`config.mk`:
```
export PLATFORM = asap7
export DESIGN_NAME = fir_tdm_multichannel
export DESIGN_NICKNAME = d
export VERILOG_FILES = /design/src/rtl/fir_tdm_multichannel.sv
export SDC_FILE = /design/constraint.sdc
export NUM_CORES = 2
export LEC_CHECK = 0
export BUFFER_PORTS_ARGS = -buffer_cell BUFx2_ASAP7_75t_R
export CORE_MARGIN = 0.5
export CORE_UTILIZATION = 30
export CORNER = BC
export DETAILED_ROUTE_END_ITERATION = 12
export GPL_ROUTABILITY_DRIVEN = 0
export HOLD_SLACK_MARGIN = 10.0
export PLACE_DENSITY = 0.5
export RECOVER_POWER = 25
export SLEW_MARGIN = 20
export SYNTH_ARGS = -nofsm -noshare
export SYNTH_HDL_FRONTEND = slang
export SYNTH_SLANG_ARGS = --single-unit
```
`constraint.sdc`:
```
# times in ps, capacitances in fF
create_clock -name clk -period 2430 [get_ports clk]
set_input_delay 364.5 -clock clk [delete_from_list [all_inputs] [get_ports clk]]
set_output_delay 364.5 -clock clk [all_outputs]
set_load 1 [all_outputs]
```
`src/rtl/fir_tdm_multichannel.sv`:
```
// Time-multiplexed multichannel FIR: one shared MAC walks the taps of the
// selected channel, then scales, rounds and saturates the result.
module fir_tdm_multichannel #(
   parameter int unsigned DATA_W   = 24,
   parameter int unsigned COEF_W   = 16,
   parameter int unsigned TAPS     = 16,
   parameter int unsigned CHANNELS = 3,
   parameter int unsigned SHIFT    = 14,
   localparam int unsigned CH_W    = (CHANNELS > 1) ? $clog2(CHANNELS) : 1,
   localparam int unsigned TAP_W   = $clog2(TAPS)
) (
   input  logic                     clk,
   input  logic                     reset,
   input  logic                     in_valid,
   output logic                     in_ready,
   input  logic [CH_W-1:0]          in_ch,
   input  logic signed [DATA_W-1:0] in_data,
   input  logic                     coef_we,
   input  logic [TAP_W-1:0]         coef_addr,
   input  logic signed [COEF_W-1:0] coef_data,
   output logic                     out_valid,
   input  logic                     out_ready,
   output logic [CH_W-1:0]          out_ch,
   output logic signed [DATA_W-1:0] out_data
);

   localparam int unsigned PROD_W = DATA_W + COEF_W;
   localparam int unsigned ACC_W  = PROD_W + TAP_W;

   localparam logic [1:0] ST_IDLE = 2'd0;
   localparam logic [1:0] ST_MAC  = 2'd1;
   localparam logic [1:0] ST_HOLD = 2'd2;

   localparam logic signed [ACC_W-1:0] RND     = ACC_W'(1) << (SHIFT - 1);
   localparam logic signed [ACC_W-1:0] SAT_MAX = {{(ACC_W-DATA_W+1){1'b0}}, {(DATA_W-1){1'b1}}};
   localparam logic signed [ACC_W-1:0] SAT_MIN = {{(ACC_W-DATA_W+1){1'b1}}, {(DATA_W-1){1'b0}}};

   logic [1:0]               state;
   logic [1:0]               next_state;
   logic [TAP_W-1:0]         tap;
   logic [CH_W-1:0]          cur_ch;
   logic signed [ACC_W-1:0]  acc;
   logic signed [DATA_W-1:0] hist [CHANNELS][TAPS];
   logic signed [COEF_W-1:0] coef [TAPS];

   logic                     accept;
   logic                     ch_ok;
   logic                     last_tap;
   logic signed [PROD_W-1:0] prod;
   logic signed [ACC_W-1:0]  acc_sum;
   logic signed [ACC_W-1:0]  rounded;
   logic signed [ACC_W-1:0]  scaled;
   logic signed [DATA_W-1:0] sat_data;

   // State register
   always_ff @(posedge clk) begin
      if (reset) state <= ST_IDLE;
      else       state <= next_state;
   end

   // Next state and handshake decode; in_ready is low throughout reset
   always_comb begin
      next_state = state;
      in_ready   = 1'b0;
      accept     = 1'b0;
      ch_ok      = 32'(in_ch) < CHANNELS;
      last_tap   = (tap == TAP_W'(TAPS - 1));
      case (state)
         ST_IDLE: begin
            in_ready = !reset;
            accept   = in_valid && !reset;
            if (accept && ch_ok) next_state = ST_MAC;
         end
         ST_MAC:  if (last_tap) next_state = ST_HOLD;
         ST_HOLD: if (out_valid && out_ready) next_state = ST_IDLE;
         default: next_state = ST_IDLE;
      endcase
   end

   // Shared MAC plus round/shift/saturate of the running sum
   always_comb begin
      prod    = PROD_W'(coef[tap]) * PROD_W'(hist[cur_ch][tap]);
      acc_sum = acc + ACC_W'(prod);
      rounded = acc_sum + RND;
      scaled  = rounded >>> SHIFT;
      if (scaled > SAT_MAX)      sat_data = SAT_MAX[DATA_W-1:0];
      else if (scaled < SAT_MIN) sat_data = SAT_MIN[DATA_W-1:0];
      else                       sat_data = scaled[DATA_W-1:0];
   end

   // Last tap lands straight in the output register, so the result is
   // presented in the (TAPS+1)th cycle after acceptance.
   always_ff @(posedge clk) begin
      if (reset) begin
         for (int c = 0; c < int'(CHANNELS); c++)
            for (int k = 0; k < int'(TAPS); k++)
               hist[c][k] <= '0;
         for (int k = 0; k < int'(TAPS); k++)
            coef[k] <= '0;
         coef[0]   <= COEF_W'(1 << SHIFT);
         acc       <= '0;
         tap       <= '0;
         cur_ch    <= '0;
         out_valid <= 1'b0;
         out_data  <= '0;
         out_ch    <= '0;
      end else begin
         if (coef_we) coef[coef_addr] <= coef_data;
         case (state)
            ST_IDLE: begin
               if (accept && ch_ok) begin
                  for (int k = 1; k < int'(TAPS); k++)
                     hist[in_ch][k] <= hist[in_ch][k-1];
                  hist[in_ch][0] <= in_data;
                  cur_ch         <= in_ch;
                  acc            <= '0;
                  tap            <= '0;
               end
            end
            ST_MAC: begin
               acc <= acc_sum;
               tap <= tap + TAP_W'(1);
               if (last_tap) begin
                  out_valid <= 1'b1;
                  out_data  <= sat_data;
                  out_ch    <= cur_ch;
               end
            end
            ST_HOLD: if (out_ready) out_valid <= 1'b0;
            default: ;
         endcase
      end
   end

endmodule

```
# == Yosys cells after proc, flatten, opt, wreduce, memory -nomap -nowiden ==
# Memory sizes are Yosys's and may differ from the RTL's. A register that Yosys moved wholly into a read port is not among the register bits.
# Cells that the tools add are included.
# totals
mem_bits_rw,1408
mem_count,2
ff_bits,79
out_inout_bits,28
wordCells,80
in_bits,51
# mem_list
name,depth,word_bits,rd,rd_ports_with_merged_regs,wr,line,rtl
hist,3,384,2,1,3,43,logic signed [DATA_W-1:0] hist [CHANNELS][TAPS];
coef,16,16,1,1,16,44,logic signed [COEF_W-1:0] coef [TAPS];
# classes
reduce_logical,15
multipliers,1
n_eq_ne,8
magnitude_cmp,4
mux,38
bitwise,2
add_sub_neg,3
# op_table
op,n
384-bit two-way mux,1
384-bit OR reduction,1
24-bit binary-select mux with 4-bit select,1
24-bit two-way mux,4
44-bit one-hot mux with 2 select lines,1
44-bit by 15-bit adder with 44-bit output (second input constant),1
44-bit by 40-bit adder with 44-bit output,1
44-bit two-way mux,1
16-bit by 24-bit multiplier with 40-bit output,1
16-bit two-way mux,2
30-bit by 24-bit > comparator with 1-bit output (second input constant),1
30-bit by 24-bit less-than comparator with 1-bit output (second input constant),1
4-bit two-way mux,4
16-bit OR reduction,1
1-bit two-way mux,15
2-bit two-way mux,6
2-bit != test (second input constant),5
4-bit one-hot mux with 2 select lines,1
2-bit one-hot mux with 3 select lines,1
2-bit AND reduction,3
3-bit AND reduction,2
5-bit >= comparator (second input constant),1
4-bit inverter with 5-bit output,1
4-bit by 1-bit adder with 4-bit output (second input constant),1
10 further kinds,14

# == Logic depth before layout (Yosys ltp) ==
# depth
depth_word,10
ltp_mapped,50

# == Least setup slack after synthesis ==
# OpenSTA, ideal clock, no wires.
# synth_timing
kind,register to register
start,register with a tool-made name
end,register out_data[7]
setup_slack_ps,1219.8
setup_time_ps,13.0
t_arrival_ps,1197.2
n_path_buf,13
stages_incl_launch_ff,45
cell_sequence,DFFHQNx1 -> BUFx6f -> BUFx3 -> BUFx2 -> BUFx2 -> BUFx2 -> BUFx2 -> BUFx2 -> BUFx2 -> BUFx2 -> NAND2x1 -> OA211x2 -> OA21x2 -> OR4x1 -> AND3x1 -> AO21x1 -> BUFx2 -> BUFx2 -> [... 9 more ...] -> AND5x1 -> INVx1 -> FAx1 -> AO21x1 -> OR3x1 -> AOI211x1 -> AOI211x1 -> OR5x1 -> AND3x1 -> XNOR2x2 -> AND5x2 -> NAND3x2 -> OA211x2 -> OR3x1 -> BUFx6f -> BUFx12f -> NAND2x2 -> AOI221x1
# synth_lines
element,line,rtl
end signal: assignment,125,out_data <= sat_data;
end: declaration,24,output logic signed [DATA_W-1:0] out_data

==> metrics.md <==
| Metric | Value |
|---|---|
| Status | `finished with violations` |
| Failing checks | `capacitance limit, slew limit` |
| Post-synthesis sequential area ratio | `33.9%` |
| Largest net degree at the start of global routing | `160` |
| #FFs+latches synth | `1,493` |
| CTS resizes | `0` |
| Switching Share | `29.8%` |
| Diodes inserted | `0` |
| Core area | `4270 sq um` |
| Die height | `66.4 microns` |
| Peak Freq | `0.686 GHz` |
| CTS tree | `done` |
| Share of cells above drive strength 1 | `22.3%` |
| Arrival @ worst endpoint | `1536 ps` |
| Post-DP HPWL | `19,200 microns` |
| Hold Vio Cnt, Final | `0` |
| Final Setup Violations | `0` |
| Most frequent cells in the layout | `DFFHQNx1 (1,487), INVx1 (1,344), OAI21x1 (1,330)` |
| Combinational share of power | `24.7%` |
| DRC viols | `0` |
| P_leak | `890 nW` |
| # rows | `242` |
| Clock sinks | `1,493` |
| Clk slew on worst S/H paths | `17 ps` |
| Reg area | `436 sq um` |
| Most common cell after layout, fill and taps aside | `DFFHQNx1` |
| H-tree depth | `3` |
| P_sw | `733 uW` |
| Final Critical Period | `1459 ps` |
| Internal Power | `1.73 mW` |
| First-pass GRT wire length | `46,800 microns` |
| Vias per cell | `8.40` |
| Mapped cell area | `1280 sq um` |
| Post-placement worst setup slack | `1054 ps` |
| IO Count | `79` |
| Slew HR | `-76.0%` |
| Worst-path fanout max | `47` |
| Crit end category | `flip-flop` |
| Kind of critical path | `reg2reg` |
| M4 routed WL | `2430 microns` |
| Worst Setup Start Kind | `flip-flop` |
| Post-Synthesis Cells | `10,311` |
| Fin worst setup slack | `971 ps` |
| Placed inst area | `1260 sq um` |
| Pwr dens | `1890 nW/um^2` |
| Finished Cell Area | `1300 sq um` |
| Largest stage delay, worst path | `111 ps` |
| Post-Layout Cell Count | `10,489` |
| Multi-input logic area | `722 sq um` |
| WP data required | `2508 ps` |
| Worst slew pin tran | `563 ps` |
| # fillers | `18,917` |
| Peak supply drop | `1060 uV` |
| Initial Utilization | `30.0%` |
| RSZ-0062 raised after global routing | `no` |
| Setup_tns | `0 ps` |
| Vias in the first global route | `79,013` |
| Routed WL per cell | `2.99 microns` |
| Power share of the sequential group | `38.7%` |
| # Post-CTS Setup Buffers | `0` |
| Dpl cells | `10,329` |
| DR iter-0 viols | `2,484` |
| Mean Syn Cell Area | `0.124 sq um` |
| Full die area | `4410 sq um` |
| Post-synthesis net count | `10,769` |
| Layout net count | `10,152` |
| Final Max Tran Viols | `855` |
| Clock power share | `36.6%` |
| Worst-Skew Late Latency | `92 ps` |
| Final ANT Viol Nets | `0` |
| Via count | `88,078` |
| YS warnings | `2` |
| DRT M2 WL | `13,200 microns` |
| Area Growth Syn to Fin | `1.73%` |
| Max Root-Sink Buffers | `3` |
| Distinct cell type count after synthesis | `52` |
| GR Overflow Total | `0` |
| Async set-reset flop share out of synthesis | `0%` |
| Die width | `66.4 microns` |
| Hold Buf Count CTS | `0` |
| Clock buffer count from CTS | `81` |
| Root buf cell | `BUFx16f` |
| Clk_skew | `15.2 ps` |
| Most used DFF post-synth | `DFFHQNx1` |
| Gr usage total | `8.33%` |
| M3 routed WL | `15,200 microns` |
| Routed Wire Length | `31,300 microns` |
| Slowest cell on crit path | `BUFx2` |
| 1st-pass router iterations | `5` |
| Worst Hold Class | `reg2reg` |
| IO Port Bufs | `78` |
| Max Cap Viol | `7` |
| Crit share post-route | `60.0%` |
## through the flow
step | util, % | hold WS [ps] | total power [mW]
3_5_place_dp | 29.4 | 34.6 | 1.59
4_1_cts | 30.5 | 22.3 | 2.48
6_report | 30.6 | 25.7 | 2.46
5_1_grt | 30.6 | 22.9 | 2.53
3_3_place_gp | 29.4 | 34.4 | 1.59
2_1_floorplan | - | 34.0 | 1.53
## routing by layer
metal	part of all wire [%]	vias to the layer above	GRT usage (%)
M3	49	4496	16.9
M4	7.7	276	1.28
M2	42	50960	21.3
M1	-	32346	-
M7	0	-	0
M5	1.4	0	0.948
M6	0	0	0
## critical path, delay by kind of cell, from the launching register on
family	cells	cell delay, ps
adder cells (fa/ha/maj)	3	265
AND/OR/NAND/NOR	13	358
AO/OA/AOI/OAI	10	252
flip-flops	1	81
XOR/XNOR	2	64
buffers and inverters	6	329
## synthesized netlist by cell type (105+ instances only)
cell | instances | area [sq um]
AND2x2 | 305 | 26.7
AND3x1 | 110 | 9.62
AO21x1 | 313 | 27.4
AO32x1 | 105 | 12.2
BUFx2 | 874 | 63.7
DFFHQNx1 | 1493 | 435
FAx1 | 407 | 83.1
INVx1 | 1343 | 58.7
NAND2x1 | 860 | 75.2
NOR2x1 | 126 | 11.0
OA211x2 | 578 | 67.4
OA21x2 | 495 | 50.5
OAI21x1 | 1330 | 155
OR2x2 | 128 | 11.2
OR3x1 | 1247 | 109
XNOR2x2 | 120 | 19.2
## power by group through the flow
stage | clock [mW] | combinational (mW) | sequential, mW
5_1_grt | 0.942 | 0.637 | 0.952
3_5_place_dp | 0 | 0.609 | 0.985
6_report | 0.902 | 0.609 | 0.953
3_3_place_gp | 0 | 0.607 | 0.985
4_1_cts | 0.915 | 0.609 | 0.954
2_1_floorplan | 0 | 0.550 | 0.981
## final cells by class
type	count	share of cell area, %
clock inverters	20	0.275
flip-flops and latches	1493	33.4
repair buffers	202	1.54
clock buffers	130	3.37
inverters	1347	4.52
well taps	728	1.63
multi-input cells	6569	55.3
## final timing paths
kind / start / endpoint / slack [ps] / cells after the start
worst max register to register: flip-flop / out_data[8] / 971 / 34
worst max-delay path: flip-flop / out_data[8] / 971 / 34
worst min register to register: hist[2][44] / hist[2][20] / 26 / 1
worst min-delay path: hist[2][44] / hist[2][20] / 26 / 1
## cells by family (layout without fill, tap and decap cells)
group           count (synthesis)  count (layout)  share of synthesized area, %
xor+xnor                      195             195                          2.44
buf+inv                      2249            1699                          9.83
fa+ha+maj                     469             469                          7.11
compound gates               2998            2998                          26.5
flops                        1493            1493                          33.9
simple gates                 2907            2907                          20.2
## state kept, by name, summed over array words and instances (netlist names), 2 cells and up, named ones only
name      flops
hist       1152
cur_ch        2
coef        256
state         2
tap           4
out_data     24
out_ch        2
acc          44
No activity file was read; power rests on OpenSTA's default activity.
